$ cat config.mk
export PLATFORM = asap7
export DESIGN_NAME = imm_decode_stage
export DESIGN_NICKNAME = d
export VERILOG_FILES = /design/src/rtl/imm_decode_stage.sv
export SDC_FILE = /design/constraint.sdc
export NUM_CORES = 1
export LEC_CHECK = 0
export BUFFER_PORTS_ARGS = -buffer_cell BUFx3_ASAP7_75t_R
export CAP_MARGIN = 25
export CORE_MARGIN = 2.5
export CORE_UTILIZATION = 40
export CORNER = TC
export CTS_CLUSTER_DIAMETER = 8
export DETAILED_ROUTE_END_ITERATION = 16
export PLACE_DENSITY_LB_ADDON = 0.2
export RECOVER_POWER = 50
export SLEW_MARGIN = 20
export SYNTH_ARGS = -nofsm -noshare
export SYNTH_HDL_FRONTEND = slang
export SYNTH_SLANG_ARGS = --single-unit
$ cat constraint.sdc
# times in ps, capacitances in fF
create_clock -name clk -period 1000 [get_ports clk]
set_clock_uncertainty 20 [all_clocks]
set_input_delay 150 -clock clk [delete_from_list [all_inputs] [get_ports clk]]
set_output_delay 150 -clock clk [all_outputs]
set_load 1 [all_outputs]
$ cat src/rtl/imm_decode_stage.sv
`default_nettype none
// +--------------------------------------------------------------------------+
// | imm_decode_stage : LEGv8 format classify + immediate extend, skid-buffered |
// | rev 1.0                                                                   |
// +--------------------------------------------------------------------------+
module imm_decode_stage #(
  parameter int CNT_W = 16
) (
  input  logic             clk,
  input  logic             rst_n,
  input  logic             flush,
  input  logic             in_valid,
  output logic             in_ready,
  input  logic [31:0]      in_instr,
  output logic             out_valid,
  input  logic             out_ready,
  output logic [31:0]      out_instr,
  output logic [63:0]      out_imm,
  output logic [2:0]       out_fmt,
  output logic [CNT_W-1:0] unk_count
);

  localparam logic [2:0] c_fmt_r  = 3'd0;
  localparam logic [2:0] c_fmt_i  = 3'd1;
  localparam logic [2:0] c_fmt_d  = 3'd2;
  localparam logic [2:0] c_fmt_b  = 3'd3;
  localparam logic [2:0] c_fmt_cb = 3'd4;
  localparam logic [2:0] c_fmt_iw = 3'd5;

  logic [2:0]       w_fmt;
  logic [63:0]      w_imm;
  logic             w_unk;
  logic             w_accept;
  logic             w_out_free;

  logic             r_out_valid;
  logic [31:0]      r_out_instr;
  logic [63:0]      r_out_imm;
  logic [2:0]       r_out_fmt;
  logic             r_skid_valid;
  logic [31:0]      r_skid_instr;
  logic [63:0]      r_skid_imm;
  logic [2:0]       r_skid_fmt;
  logic [CNT_W-1:0] r_unk_count;

  // Priority order matters: earlier, shorter opcodes shadow later ones.
  always_comb begin
    w_fmt = c_fmt_r;
    w_imm = '0;
    w_unk = 1'b0;
    if (in_instr[31:26] == 6'b000101 || in_instr[31:26] == 6'b100101) begin
      w_fmt = c_fmt_b;
      w_imm = {{38{in_instr[25]}}, in_instr[25:0]};
    end else if (in_instr[31:24] == 8'hB4 || in_instr[31:24] == 8'hB5 ||
                 in_instr[31:24] == 8'h54) begin
      w_fmt = c_fmt_cb;
      w_imm = {{45{in_instr[23]}}, in_instr[23:5]};
    end else if (in_instr[31:23] == 9'b110100101) begin
      w_fmt = c_fmt_iw;
      w_imm = {48'd0, in_instr[20:5]} << {in_instr[22:21], 4'b0000};
    end else if (in_instr[31:22] == 10'b1001000100 ||
                 in_instr[31:22] == 10'b1101000100) begin
      w_fmt = c_fmt_i;
      w_imm = {52'd0, in_instr[21:10]};
    end else if (in_instr[31:21] == 11'b11111000010 ||
                 in_instr[31:21] == 11'b11111000000) begin
      w_fmt = c_fmt_d;
      w_imm = {{55{in_instr[20]}}, in_instr[20:12]};
    end else if (in_instr[31:21] == 11'b10001011000 || in_instr[31:21] == 11'b11001011000 ||
                 in_instr[31:21] == 11'b10001010000 || in_instr[31:21] == 11'b10101010000) begin
      w_fmt = c_fmt_r;
    end else begin
      w_unk = 1'b1;
    end
  end

  assign w_accept   = in_valid & ~r_skid_valid;
  assign w_out_free = ~r_out_valid | out_ready;

  always_ff @(posedge clk or negedge rst_n) begin
    if (!rst_n) begin
      r_out_valid  <= 1'b0;
      r_out_instr  <= '0;
      r_out_imm    <= '0;
      r_out_fmt    <= '0;
      r_skid_valid <= 1'b0;
      r_skid_instr <= '0;
      r_skid_imm   <= '0;
      r_skid_fmt   <= '0;
      r_unk_count  <= '0;
    end else if (flush) begin
      r_out_valid  <= 1'b0;
      r_skid_valid <= 1'b0;
    end else begin
      if (w_out_free) begin
        if (r_skid_valid) begin
          r_out_valid  <= 1'b1;
          r_out_instr  <= r_skid_instr;
          r_out_imm    <= r_skid_imm;
          r_out_fmt    <= r_skid_fmt;
          r_skid_valid <= w_accept;
        end else begin
          r_out_valid <= w_accept;
          if (w_accept) begin
            r_out_instr <= in_instr;
            r_out_imm   <= w_imm;
            r_out_fmt   <= w_fmt;
          end
        end
      end else if (w_accept) begin
        r_skid_valid <= 1'b1;
      end
      // Skid payload captures any accept that the output register cannot take.
      if (w_accept && (r_skid_valid || !w_out_free)) begin
        r_skid_instr <= in_instr;
        r_skid_imm   <= w_imm;
        r_skid_fmt   <= w_fmt;
      end
      if (w_accept && w_unk && r_unk_count != {CNT_W{1'b1}}) begin
        r_unk_count <= r_unk_count + {{(CNT_W-1){1'b0}}, 1'b1};
      end
    end
  end

  assign in_ready  = ~r_skid_valid;
  assign out_valid = r_out_valid;
  assign out_instr = r_out_instr;
  assign out_imm   = r_out_imm;
  assign out_fmt   = r_out_fmt;
  assign unk_count = r_unk_count;

endmodule
`default_nettype wire
==> results of run 1 <==
synthesized netlist by cell type (13+ instances only):
library cell,count
NOR2x1_ASAP7_75t_R,38
AO221x1_ASAP7_75t_R,18
BUFx2_ASAP7_75t_R,86
AOI221x1_ASAP7_75t_R,23
OR2x2_ASAP7_75t_R,34
OA21x2_ASAP7_75t_R,28
AOI21x1_ASAP7_75t_R,65
OR3x1_ASAP7_75t_R,41
INVx1_ASAP7_75t_R,156
AND3x1_ASAP7_75t_R,67
AOI22x1_ASAP7_75t_R,27
AO21x1_ASAP7_75t_R,66
OA211x2_ASAP7_75t_R,66
AND4x1_ASAP7_75t_R,14
DFFASRHQNx1_ASAP7_75t_R,216
NAND2x1_ASAP7_75t_R,66
BUFx3_ASAP7_75t_R,16
AND2x2_ASAP7_75t_R,13
AO32x1_ASAP7_75t_R,13
OAI22x1_ASAP7_75t_R,19
metal layers:
layer | track usage (%) | routed length [um]
M4 | 3.39 | 573
M3 | 15.3 | 2050
M7 | 0 | 0
M6 | 0 | 0
M5 | 2.19 | 180
M2 | 18.6 | 1670
logic make-up (layout without fill, tap and decap cells):
kind of cell / count (synthesis) / after routing / synth area share, %
xor+xnor: 11 / 11 / 1.12
flops: 216 / 216 / 48.7
compound gates: 335 / 335 / 24.2
other cells: 1 / 216 / 0.0260
simple gates: 311 / 311 / 17.0
buf+inv: 264 / 383 / 8.87
report_power, final:
group	total, mW	internal [mW]	switching (mW)
Clock	0.231	0.136	0.0943
Sequential	0.332	0.293	0.0384
Combinational	0.175	0.0901	0.0845
Total	0.737	0.520	0.217
final timing paths:
check	startpoint	end	slack [ps]	cells after the start
max in group clk	r_skid_valid$_DFFE_PN0P_	out_imm[20]$_DFFE_PN0P_	498	6
worst min-delay path	r_skid_imm[17]$_DFFE_PN0P_	r_skid_imm[17]$_DFFE_PN0P_	36	1
worst max register to register	r_skid_valid$_DFFE_PN0P_	out_imm[20]$_DFFE_PN0P_	498	6
min in group asynchronous	rst_n	out_imm[12]$_DFFE_PN0P_	121	1
worst min register to register	r_skid_imm[17]$_DFFE_PN0P_	r_skid_imm[17]$_DFFE_PN0P_	36	1
worst max-delay path	rst_n	unk_count[4]$_DFFE_PN0P_	377	4
state kept, by name, summed over array words and instances, names as in the netlist:
register / count
r_skid_instr: 32
out_instr: 32
unk_count: 16
r_skid_imm: 64
out_imm: 64
out_valid: 1
r_skid_valid: 1
r_skid_fmt: 3
out_fmt: 3
critical path, stage by stage:
cell,delay [ps]
BUFx2_ASAP7_75t_R,154
BUFx2_ASAP7_75t_R,72
BUFx2_ASAP7_75t_R,129
BUFx2_ASAP7_75t_R,158
through the flow:
step | total power, mW | util [%] | std cells
floorplan | 0.450 | - | 1353
global placement | 0.511 | 45.6 | 1565
detailed placement | 0.513 | 45.9 | 1569
CTS | 0.742 | 47.6 | 1618
global route | 0.764 | 47.7 | 1622
finish | 0.737 | 47.7 | 1622
cell type report:
| cell class | count | area (sq um) |
|---|---|---|
| Fill cell | 2201 | 216 |
| Clock inverter | 1 | 0.102 |
| Tie cell | 216 | 9.45 |
| Clock buffer | 48 | 7.28 |
| Inverter | 161 | 7.13 |
| Tap cell | 150 | 4.37 |
| Multi-Input combinational cell | 657 | 71.3 |
| Timing Repair Buffer | 173 | 15.8 |
| Sequential cell | 216 | 81.9 |
==> results by group, run 1 <==
Yosys
  • Most area-consuming cells after synthesis: DFFASRHQNx1_ASAP7_75t_R, OA211x2_ASAP7_75t_R, AOI21x1_ASAP7_75t_R
  • Synth warn: 1
  • Fraction of synthesized cell area taken by the top area cell type: around half
  • Biggest area consumer among synthesized cells: DFFASRHQNx1_ASAP7_75t_R
  • Area of the mapped netlist: 168 sq um
  • Async S/R FF share, synth: 100%
  • Number of distinct library cells after synthesis: 37
  • Average cell area after synthesis: roughly 0.15 sq um
  • Seq/Total Area, Yosys: 48.7%
  • Cell count after synthesis: 1138
  • Number of flip-flops and latches in the synthesized netlist: 216
  • Most used flip-flop cell after synthesis: DFFASRHQNx1_ASAP7_75t_R

Timing
  • Total negative slack: 0 ps
  • Max-slew violation count: 93
  • Transition time of the tightest slew-check pin: 443 ps
  • Final setup slack of the worst path: 377 ps
  • Upper clock frequency limit: 1610 MHz
  • Worst hold slack: 36.2 ps
  • Final Hold Viols: 0
  • Worst slew slack as a fraction of its limit: -38.4%
  • Period Utilization, post-route: 62.3%
  • Finish-stage setup viols: 0
  • Clock period minus worst slack: ~620 ps
  • Setup repair after global routing missed its margin: false

Power and ir drop
  • Pwr/cell area: 3740 nW/um^2
  • Leakage: roughly 140 nW
  • Worst voltage drop across the vdd grid: 0.00110 V

Routing
  • Post-DR vias/cell: 7.64
  • Detailed-route wire length: 4.48 mm
  • Count of nets left with antenna violations after detail routing: 0
  • Routed via count: 12400
  • First DRT Iteration DRCs: 307
  • First drt pass iteration count: 4
  • DRC violation count after routing: 0
  • Routed length per instance: 2.76 um

Clock tree
  • CTS Hold Buffers Added: 0
  • Clock Path Buffers: 3
  • Clk pin slew, worst setup/hold paths: 16 ps
  • Number of CTS-inserted buffers: 28
  • Clock tree from TritonCTS: done
  • Number of setup buffers added after CTS: 0
  • Clock root cell: BUFx4_ASAP7_75t_R
  • Number of H-tree branching levels: 1
  • Sinks on the clock net: 216
  • Resized cells post-CTS: 0
  • Source-to-sink clock delay at the later pin of the worst-skew pair: 103 ps

Layout
  • Area delta synth->final: 17.3%
  • Share of post-route cells with drive strength above 1: between 20% and 30%
  • Finished Cell Area: 197 sq um
  • Antenna cell count: 0
  • Highest-count cells in the layout ignoring fill and taps: DFFASRHQNx1_ASAP7_75t_R, TIEHIx1_ASAP7_75t_R, INVx1_ASAP7_75t_R, BUFx3_ASAP7_75t_R, AND3x1_ASAP7_75t_R
  • Net total in the final layout: roughly 1500

Job
  • Max Cap Violations: 0

Run status
  • Status: finished with violations
  • Failing checks: max-slew violations

Place
  • HPWL after detailed placement: 3.02 mm
  • # port buffers: 153
  • DP Worst Slack: 447 ps
  • Post-place instance area: 190 sq um
  • Last weighted congestion value of the routability-driven placer: 0.562

Global route
  • Number of global-route vias before repair: between 10000 and 15000
  • Largest net degree at the start of global routing: 126
  • Aggregate global routing overflow: 0
  • Global-route wire length before repair: 6.67 mm
  • Overall routing resource usage: 8.05%

Floorplanning
  • Number of primary I/O pins: 154
  • Initial cell density of the core: 40.7%
  • Floorplan core area: roughly 410 sq um
  • Floorplan die height: roughly 25 um
  • Width of the chip: ~25 um
  • Row count: 75
  • Area of the die: ~650 sq um

Critical path
  • Max FO, Critical Path: a little over 90
  • CP required: about 1100 ps
  • Worst endpoint data arrival time: 728 ps
  • Kind of launch point of the worst setup path: input port
  • Worst Path Class, Setup: in -> async
  • Crit end category: asynchronous set/reset pin

Worst hold path
  • Path category of the worst min-delay check: reg -> reg
(Power assumes the default switching activity.)
==> run 2: changes to the inputs <==
--- a/config.mk
+++ b/config.mk
@@ -5,6 +5,7 @@
 export SDC_FILE = /design/constraint.sdc
 export NUM_CORES = 1
 export LEC_CHECK = 0
+export ABC_AREA = 1
 export BUFFER_PORTS_ARGS = -buffer_cell BUFx3_ASAP7_75t_R
 export CAP_MARGIN = 25
 export CORE_MARGIN = 2.5
==> constraint.sdc (replaced) <==
# times in ps, capacitances in fF
create_clock -name clk -period 550 [get_ports clk]
set_clock_uncertainty 20 [all_clocks]
set_input_delay 82.5 -clock clk [delete_from_list [all_inputs] [get_ports clk]]
set_output_delay 82.5 -clock clk [all_outputs]
set_load 1 [all_outputs]
==> run 2 against run 1 <==
Against the previous run: the flow finishes with violations (max-capacitance violations, max-slew violations); synthesized cell count grew 22%; wire length grew 1.9%; via count grew 7.6%; largest power group is now clock; die area grew 9.2%; critical path type is now reg -> reg; register-to-register slack lost 400 ps; worst hold slack lost 33 ps; area after synthesis grew 12%.
==> results by group, run 2 <==
Power and ir drop
  • Leakage: 166 nW (+19%)
  • Clock network fraction of design power: 40.7% (+9.4 points)
  • Worst voltage drop across the vdd grid: 0.00500 V (+350%)
  • Net Sw Frac: 34.3% (+4.8 points)
  • Sequential share of power: 36.8% (-8.2 points)
  • Logic pwr share: 22.5% (-1.2 points)
  • Internal cell power: 0.956 mW (+84%)
  • Pwr/cell area: 6500 nW/um^2 (+74%)
  • P_sw: 0.499 mW (+130%)

Timing
  • Total negative slack: 0 ps (unchanged)
  • Clock period minus worst slack: roughly 450 ps
  • Transition time of the tightest slew-check pin: 637 ps (+194 ps)
  • Upper clock frequency limit: approximately 2200 MHz
  • Worst slew slack as a fraction of its limit: -99.2% (-61 points)
  • Finish-stage setup viols: 0 (unchanged)
  • Setup repair after global routing missed its margin: false
  • Final Hold Viols: 0 (unchanged)
  • Worst hold slack: 2.79 ps (-33.4 ps)
  • Max-slew violation count: 136 (+46%)
  • Period Utilization, post-route: 82.2%
  • Final setup slack of the worst path: 97.8 ps (-280 ps)

Layout
  • Count of fill cells added during filler insertion: 2464 (+12%)
  • Antenna cell count: 0 (unchanged)
  • Final std cells w/o fill: 1912 (+18%)
  • Layout Utilization: 48.6% (+0.86 points)
  • Highest-count cells in the layout ignoring fill and taps: NOR2x1_ASAP7_75t_R, DFFASRHQNx1_ASAP7_75t_R, TIEHIx1_ASAP7_75t_R, OAI21x1_ASAP7_75t_R, AO21x1_ASAP7_75t_R
  • Net total in the final layout: 1773 (+19%)
  • Area delta synth->final: 19.4%
  • Leading cell type in the layout, fill and taps excluded: NOR2x1_ASAP7_75t_R
  • Share of post-route cells with drive strength above 1: 19.7% (-6.5 points)

Yosys
  • Biggest area consumer among synthesized cells: DFFASRHQNx1_ASAP7_75t_R
  • Most area-consuming cells after synthesis: DFFASRHQNx1_ASAP7_75t_R, NOR2x1_ASAP7_75t_R, OAI21x1_ASAP7_75t_R
  • Area fraction in and, or, nand and nor cells after synthesis: 20.5% (+3.4 points)
  • Area share of xor/xnor cells in the synthesized design: 0.685% (-0.43 points)
  • Most used flip-flop cell after synthesis: DFFASRHQNx1_ASAP7_75t_R
  • Area of the mapped netlist: 187 sq um (+12%)
  • Compound-gate portion of the synthesized area: 27.2% (+2.9 points)
  • Fraction of synthesized cell area taken by the top area cell type: 43.7% (-5.0 points)
  • Cell count after synthesis: 1384 (+22%)
  • Combinational family with the most area after synthesis: compound AO/OA/AOI/OAI gates
  • Number of distinct library cells after synthesis: 28 (-24%)
  • Number of flip-flops and latches in the synthesized netlist: 216 (unchanged)
  • Average cell area after synthesis: 0.135 sq um (-8.3%)
  • Most frequent cell after synthesis: NOR2x1_ASAP7_75t_R
  • Arithmetic-cell share of the synthesized area counting full adders, half adders and majority gates: 0% (unchanged)
  • Seq/Total Area, Yosys: 43.7% (-5.0 points)
  • Synth warn: 1 (unchanged)
  • Most frequent cells after synthesis: NOR2x1_ASAP7_75t_R, DFFASRHQNx1_ASAP7_75t_R, OAI21x1_ASAP7_75t_R, AO21x1_ASAP7_75t_R, INVx1_ASAP7_75t_R
  • Async S/R FF share, synth: 100% (unchanged)

Critical path
  • Cell class contributing the biggest share of worst-path delay: buffers and inverters
  • CP required: 598 ps (-507 ps)
  • Cells along the critical path: AO21x1, NOR2x1, BUFx2, BUFx24, NOR2x1, AOI21x1
  • Crit end category: flip-flop
  • Largest incremental delay on the critical path: 98 ps (-59 ps)
  • Worst Path Class, Setup: reg -> reg
  • Buf/Inv on CP: 2 (-2)
  • Crit-path slowest cell: BUFx2_ASAP7_75t_R
  • Worst endpoint data arrival time: 500 ps (-228 ps)
  • Max FO, Critical Path: 56 (-39%)
  • Kind of launch point of the worst setup path: flip-flop
  • Most used cell along the critical path: NOR2x1_ASAP7_75t_R

Clock tree
  • Clock Path Buffers: 3 (unchanged)
  • Number of CTS-inserted buffers: 24 (-14%)
  • Sinks on the clock net: 216 (unchanged)
  • Source-to-sink clock delay at the later pin of the worst-skew pair: 93 ps (-9 ps)
  • Number of H-tree branching levels: 1 (unchanged)
  • Clock root cell: BUFx8_ASAP7_75t_R
  • Clock tree from TritonCTS: done
  • Number of setup buffers added after CTS: 0 (unchanged)
  • Clk pin slew, worst setup/hold paths: 16 ps (about the same)

Floorplanning
  • Initial cell density of the core: 40.7% (about the same)
  • Number of primary I/O pins: 154 (unchanged)
  • Row count: 79 (+5.3%)
  • Area of the die: 710 sq um (+9.2%)
  • Width of the chip: 26.6 um (+4.5%)
  • Floorplan core area: 461 sq um (+11%)
  • Floorplan die height: 26.6 um (+4.5%)

Worst hold path
  • Path category of the worst min-delay check: in -> reg

Routing
  • Routed via count: 13300 (+7.6%)
  • Detailed-route wire length: 4.56 mm (+1.9%)
  • Post-DR vias/cell: 6.97 (-8.7%)
  • DRC violation count after routing: 0 (unchanged)
  • Routed length per instance: 2.39 um (-14%)
  • First DRT Iteration DRCs: 242 (-21%)
  • First drt pass iteration count: 4 (unchanged)
  • Count of nets left with antenna violations after detail routing: 0 (unchanged)

Place
  • Last weighted congestion value of the routability-driven placer: 0.557 (-0.77%)
  • DP Worst Slack: 102 ps (-346 ps)
  • Dpl cells: 1835 (+17%)
  • HPWL after detailed placement: 3.32 mm (+10%)
  • # port buffers: 153 (unchanged)

Job
  • Max Cap Violations: 1 (+1)

Global route
  • Aggregate global routing overflow: 0 (unchanged)
  • Global-route wire length before repair: 6.95 mm (+4.3%)
  • Largest net degree at the start of global routing: 136 (+7.9%)
  • Overall routing resource usage: 7.60% (-0.44 points)
  • Number of global-route vias before repair: 11900 (+8.6%)

Run status
  • Failing checks: max-capacitance violations, max-slew violations
  • Status: finished with violations
==> run 2: cell count changes after synthesis, sizes merged, moves of 22 or more <==
cell / change
OR3: -39
AOI22: -22
OA211: -66
AOI221: -23
OA21: +22
OAI21: +167
OR2: -33
AO21: +105
AND3: -60
NOR2: +217
NAND2: +28
==> run 2: timing repair <==
| action | CTS | global route |
|---|---|---|
| gates resized for setup | 0 | 0 |
| hold buffers | 30 | 0 |
| hold endpoints to repair | 68 | 0 |
| endpoints found under the setup margin | 0 | 0 |
==> run 2: cell type report <==
type | instances | area (sq um) | area share, %
tie cells | 216 | 9.45 | 4.22
clock inverters | 19 | 4.30 | 1.92
clock buffers | 25 | 7.58 | 3.39
well taps | 158 | 4.61 | 2.06
repair buffers | 205 | 17.9 | 7.98
flip-flops and latches | 216 | 81.9 | 36.6
multi-input cells | 901 | 90.5 | 40.4
inverters | 172 | 7.63 | 3.41
==> run 2: metal layers <==
layer / part of all wire, % / wire length, um / global-route usage, % / vias up
M1: - / - / - / 4923
M7: 0 / 0 / 0 / -
M6: 0 / 0 / 0 / 0
M3: 48 / 2170 / 14.9 / 650
M2: 40 / 1820 / 18.2 / 7629
M5: 3.3 / 151 / 1.62 / 0
M4: 9.2 / 422 / 2.35 / 132
==> run 2: final timing paths <==
kind                                             from                            to  slack, ps  cells past startpoint
hold / removal                           in_instr[15]  r_skid_instr[15]$_DFFE_PN0P_          3                      2
setup reg to reg             r_skid_valid$_DFFE_PN0P_       out_imm[42]$_DFFE_PN0P_         98                      6
hold reg to reg            r_skid_imm[42]$_DFFE_PN0P_    r_skid_imm[42]$_DFFE_PN0P_         35                      1
min in group asynchronous                       rst_n     unk_count[13]$_DFFE_PN0P_         32                      3
max in group asynchronous                       rst_n  r_skid_instr[14]$_DFFE_PN0P_        232                      3
setup / recovery             r_skid_valid$_DFFE_PN0P_       out_imm[42]$_DFFE_PN0P_         98                      6
==> run 2: through the flow <==
step / instance area (sq um) / power [mW]
after global placement: 210 / 0.872
after detailed placement: 210 / 0.875
final: 224 / 1.45
after floorplan: 197 / 0.767
after global routing: 224 / 1.51
after CTS: 224 / 1.47
==> run 2: logic make-up after synthesis <==
| kind of cell | after synthesis |
|---|---|
| AO/OA/AOI/OAI | 480 |
| buffers and inverters | 266 |
| AND/OR/NAND/NOR | 413 |
| flip-flops | 216 |
| other | 1 |
| XOR/XNOR | 8 |
==> run 2: power by group through the flow <==
stage          registers, mW  logic (mW)  clock network [mW]
5_1_grt                0.540       0.350               0.615
3_3_place_gp           0.541       0.331                   0
6_report               0.535       0.328               0.592
2_1_floorplan          0.535       0.231                   0
4_1_cts                0.535       0.338               0.599
3_5_place_dp           0.542       0.333                   0
==> run 3: changes to the inputs <==
--- a/config.mk
+++ b/config.mk
@@ -5,7 +5,7 @@
 export SDC_FILE = /design/constraint.sdc
 export NUM_CORES = 1
 export LEC_CHECK = 0
-export ABC_AREA = 1
+export ABC_AREA = 0
 export BUFFER_PORTS_ARGS = -buffer_cell BUFx3_ASAP7_75t_R
 export CAP_MARGIN = 25
 export CORE_MARGIN = 2.5
==> constraint.sdc (replaced) <==
# times in ps, capacitances in fF
create_clock -name clk -period 460 [get_ports clk]
set_clock_uncertainty 20 [all_clocks]
set_input_delay 69 -clock clk [delete_from_list [all_inputs] [get_ports clk]]
set_output_delay 69 -clock clk [all_outputs]
set_load 1 [all_outputs]
==> run 3 against run 2 <==
Against the previous run: the run still ends with max-capacitance violations, max-slew violations unresolved; non-clock buffer count grew 46; worst hold slack improved by 2.1 ps; utilization rose by 0.47 points; critical path type is now reg -> out; highest routed layer unchanged.
==> results by group, run 3 (synthesis results as in run 1) <==
Run status
  • Status: finished with violations
  • Failing checks: max-capacitance violations, max-slew violations

Worst hold path
  • Worst Hold Path Cells: 4 (+2)
  • Path category of the worst min-delay check: in -> reg
  • End point of the worst hold path: r_skid_imm[36]$_DFFE_PN0P_
  • Hold Path Origin: in_instr[9]

Clock tree
  • CTS Hold Buffers Added: 70 (+130%)
  • Number of CTS-inserted buffers: 28 (+17%)
  • Clock tree from TritonCTS: done
  • Source-to-sink clock delay at the later pin of the worst-skew pair: 103 ps (+10 ps)
  • Clock Path Buffers: 3 (unchanged)
  • Number of H-tree branching levels: 1 (unchanged)
  • Sinks on the clock net: 216 (unchanged)
  • Clk pin slew, worst setup/hold paths: 16 ps (about the same)
  • Clock root cell: BUFx4_ASAP7_75t_R
  • Number of setup buffers added after CTS: 0 (unchanged)
  • Resized cells post-CTS: 0 (unchanged)

Routing
  • Routed length per instance: 2.73 um (+14%)
  • Post-DR vias/cell: 7.53 (+8.0%)
  • DRC violation count after routing: 0 (unchanged)
  • First drt pass iteration count: 4 (unchanged)
  • Detailed-route wire length: 4.65 mm (+1.8%)
  • Count of nets left with antenna violations after detail routing: 0 (unchanged)
  • Routed via count: 12800 (-3.9%)
  • First DRT Iteration DRCs: 405 (+67%)

Place
  • HPWL after detailed placement: 3.07 mm (-7.6%)
  • Last weighted congestion value of the routability-driven placer: 0.572 (+2.6%)
  • Post-place instance area: 190 sq um (-9.4%)
  • # port buffers: 153 (unchanged)

Timing
  • Upper clock frequency limit: 2290 MHz
  • Clock period minus worst slack: 437 ps
  • Finish-stage setup viols: 0 (unchanged)
  • Final Hold Viols: 0 (unchanged)
  • Setup repair after global routing missed its margin: false
  • Period Utilization, post-route: 95.1%
  • Transition time of the tightest slew-check pin: 546 ps (-91.9 ps)
  • Max-slew violation count: 212 (+56%)
  • Total negative slack: 0 ps (unchanged)
  • Worst slew slack as a fraction of its limit: -70.5% (+29 points)

Layout
  • Finished Cell Area: 203 sq um (-9.4%)
  • Highest-count cells in the layout ignoring fill and taps: DFFASRHQNx1_ASAP7_75t_R, TIEHIx1_ASAP7_75t_R, INVx1_ASAP7_75t_R, BUFx2_ASAP7_75t_R, BUFx3_ASAP7_75t_R
  • Layout Utilization: 49.0% (+0.47 points)
  • Area delta synth->final: 20.6%
  • Share of post-route cells with drive strength above 1: 30.0% (+10 points)
  • Count of fill cells added during filler insertion: 2208 (-10%)
  • Net total in the final layout: 1568 (-12%)
  • Antenna cell count: 0 (unchanged)

Global route
  • Largest net degree at the start of global routing: 110 (-19%)
  • Number of global-route vias before repair: 11300 (-5.4%)
  • Aggregate global routing overflow: 0 (unchanged)
  • Most utilized layer in the global route result: M2
  • Grt M4 use: 2.99% (+0.64 points)
  • Global-route track usage on M3: 16.0% (+1.1 points)
  • Overall routing resource usage: 8.30% (+0.69 points)
  • Global-route wire length before repair: 6.87 mm (-1.2%)
  • M2 GRT Util: 19.7% (+1.5 points)

Job
  • Max Cap Violations: 1 (unchanged)

Floorplanning
  • Row count: 75 (-5.1%)
  • Initial cell density of the core: 40.7% (about the same)
  • Width of the chip: 25.5 um (-4.3%)
  • Floorplan die height: 25.5 um (-4.3%)
  • Floorplan core area: 413 sq um (-10%)
  • Area of the die: 650 sq um (-8.4%)
  • Number of primary I/O pins: 154 (unchanged)

Critical path
  • CP required: 371 ps (-227 ps)
  • Max FO, Critical Path: 67 (+20%)
  • Worst reg-to-reg path cell count: 5 (-1)
  • Start of the worst register-to-register path: out_valid$_DFFE_PN0P_
  • Worst Path Class, Setup: reg -> out
  • Crit end category: output port
  • Worst reg-to-reg setup slack: 37 ps (-61 ps)
  • Kind of launch point of the worst setup path: flip-flop
  • Reg-to-reg critical path endpoint: r_skid_imm[59]$_DFFE_PN0P_
  • Worst endpoint data arrival time: 348 ps (-152 ps)

Power and ir drop
  • Pwr/cell area: 8120 nW/um^2 (+25%)
  • Power after layout: 1.65 mW (+13%)
  • Leakage: 144 nW (-13%)
  • Worst voltage drop across the vdd grid: 0.00222 V (-56%)
run 3: cell count changes in the layout (fill, tap and decap cells not counted), sizes merged, moves of 23 or more:
cell	delta
NOR2	-217
OAI21	-167
AO21	-105
BUF	+69
OA211	+66
AND3	+60
OR3	+39
OR2	+33
NAND2	-28
AOI221	+23
run 3: cell type report:
cell class	instances	area, sq um	share of cell area, %
Sequential cell	216	81.9	40.4
Tap cell	150	4.37	2.16
Clock inverter	3	0.219	0.108
Inverter	161	7.13	3.52
Clock buffer	48	7.86	3.88
Timing Repair Buffer	251	20.6	10.1
Tie cell	216	9.45	4.66
Multi-Input combinational cell	657	71.3	35.1
run 3: worst max path at each step:
stage                     slack, ps                startpoint                       end  depth (start not counted)
after global placement           62              in_instr[24]  unk_count[9]$_DFFE_PN0P_                          7
after detailed placement         60              in_instr[24]  unk_count[9]$_DFFE_PN0P_                          7
after global routing             10  r_skid_valid$_DFFE_PN0P_                  in_ready                          2
after CTS                        37  r_skid_valid$_DFFE_PN0P_                  in_ready                          2
after floorplan                 116  unk_count[2]$_DFFE_PN0P_  unk_count[3]$_DFFE_PN0P_                          6
final                            23  r_skid_valid$_DFFE_PN0P_                  in_ready                          2
run 3: worst max-delay path, stage by stage (launching register included):
cell and delay, ps:
DFFASRHQNx1_ASAP7_75t_R 74, BUFx3_ASAP7_75t_R 89, BUFx3_ASAP7_75t_R 47
run 3: where the power goes:
group          internal [mW]  leakage, nW  switching (mW)
sequential             0.638         38.3          0.0840
clock                  0.326         10.9           0.209
combinational          0.200         94.9           0.188
total                   1.16          144           0.481
run 3: layer usage:
metal | wire length, um | up-vias
M7 | 0 | -
M6 | 0 | 0
M5 | 145 | 0
M4 | 599 | 122
M3 | 2180 | 907
M2 | 1720 | 7294
M1 | - | 4495
run 3: through the flow:
step / std cells / hold slack [ps] / worst slack [ps]
after floorplan: 1353 / 27.8 / 116
after global placement: 1574 / 36.1 / 62.2
after detailed placement: 1574 / 36.7 / 59.9
after CTS: 1695 / 0.339 / 37.5
after global routing: 1702 / 0.110 / 10.0
final: 1702 / 4.87 / 22.7
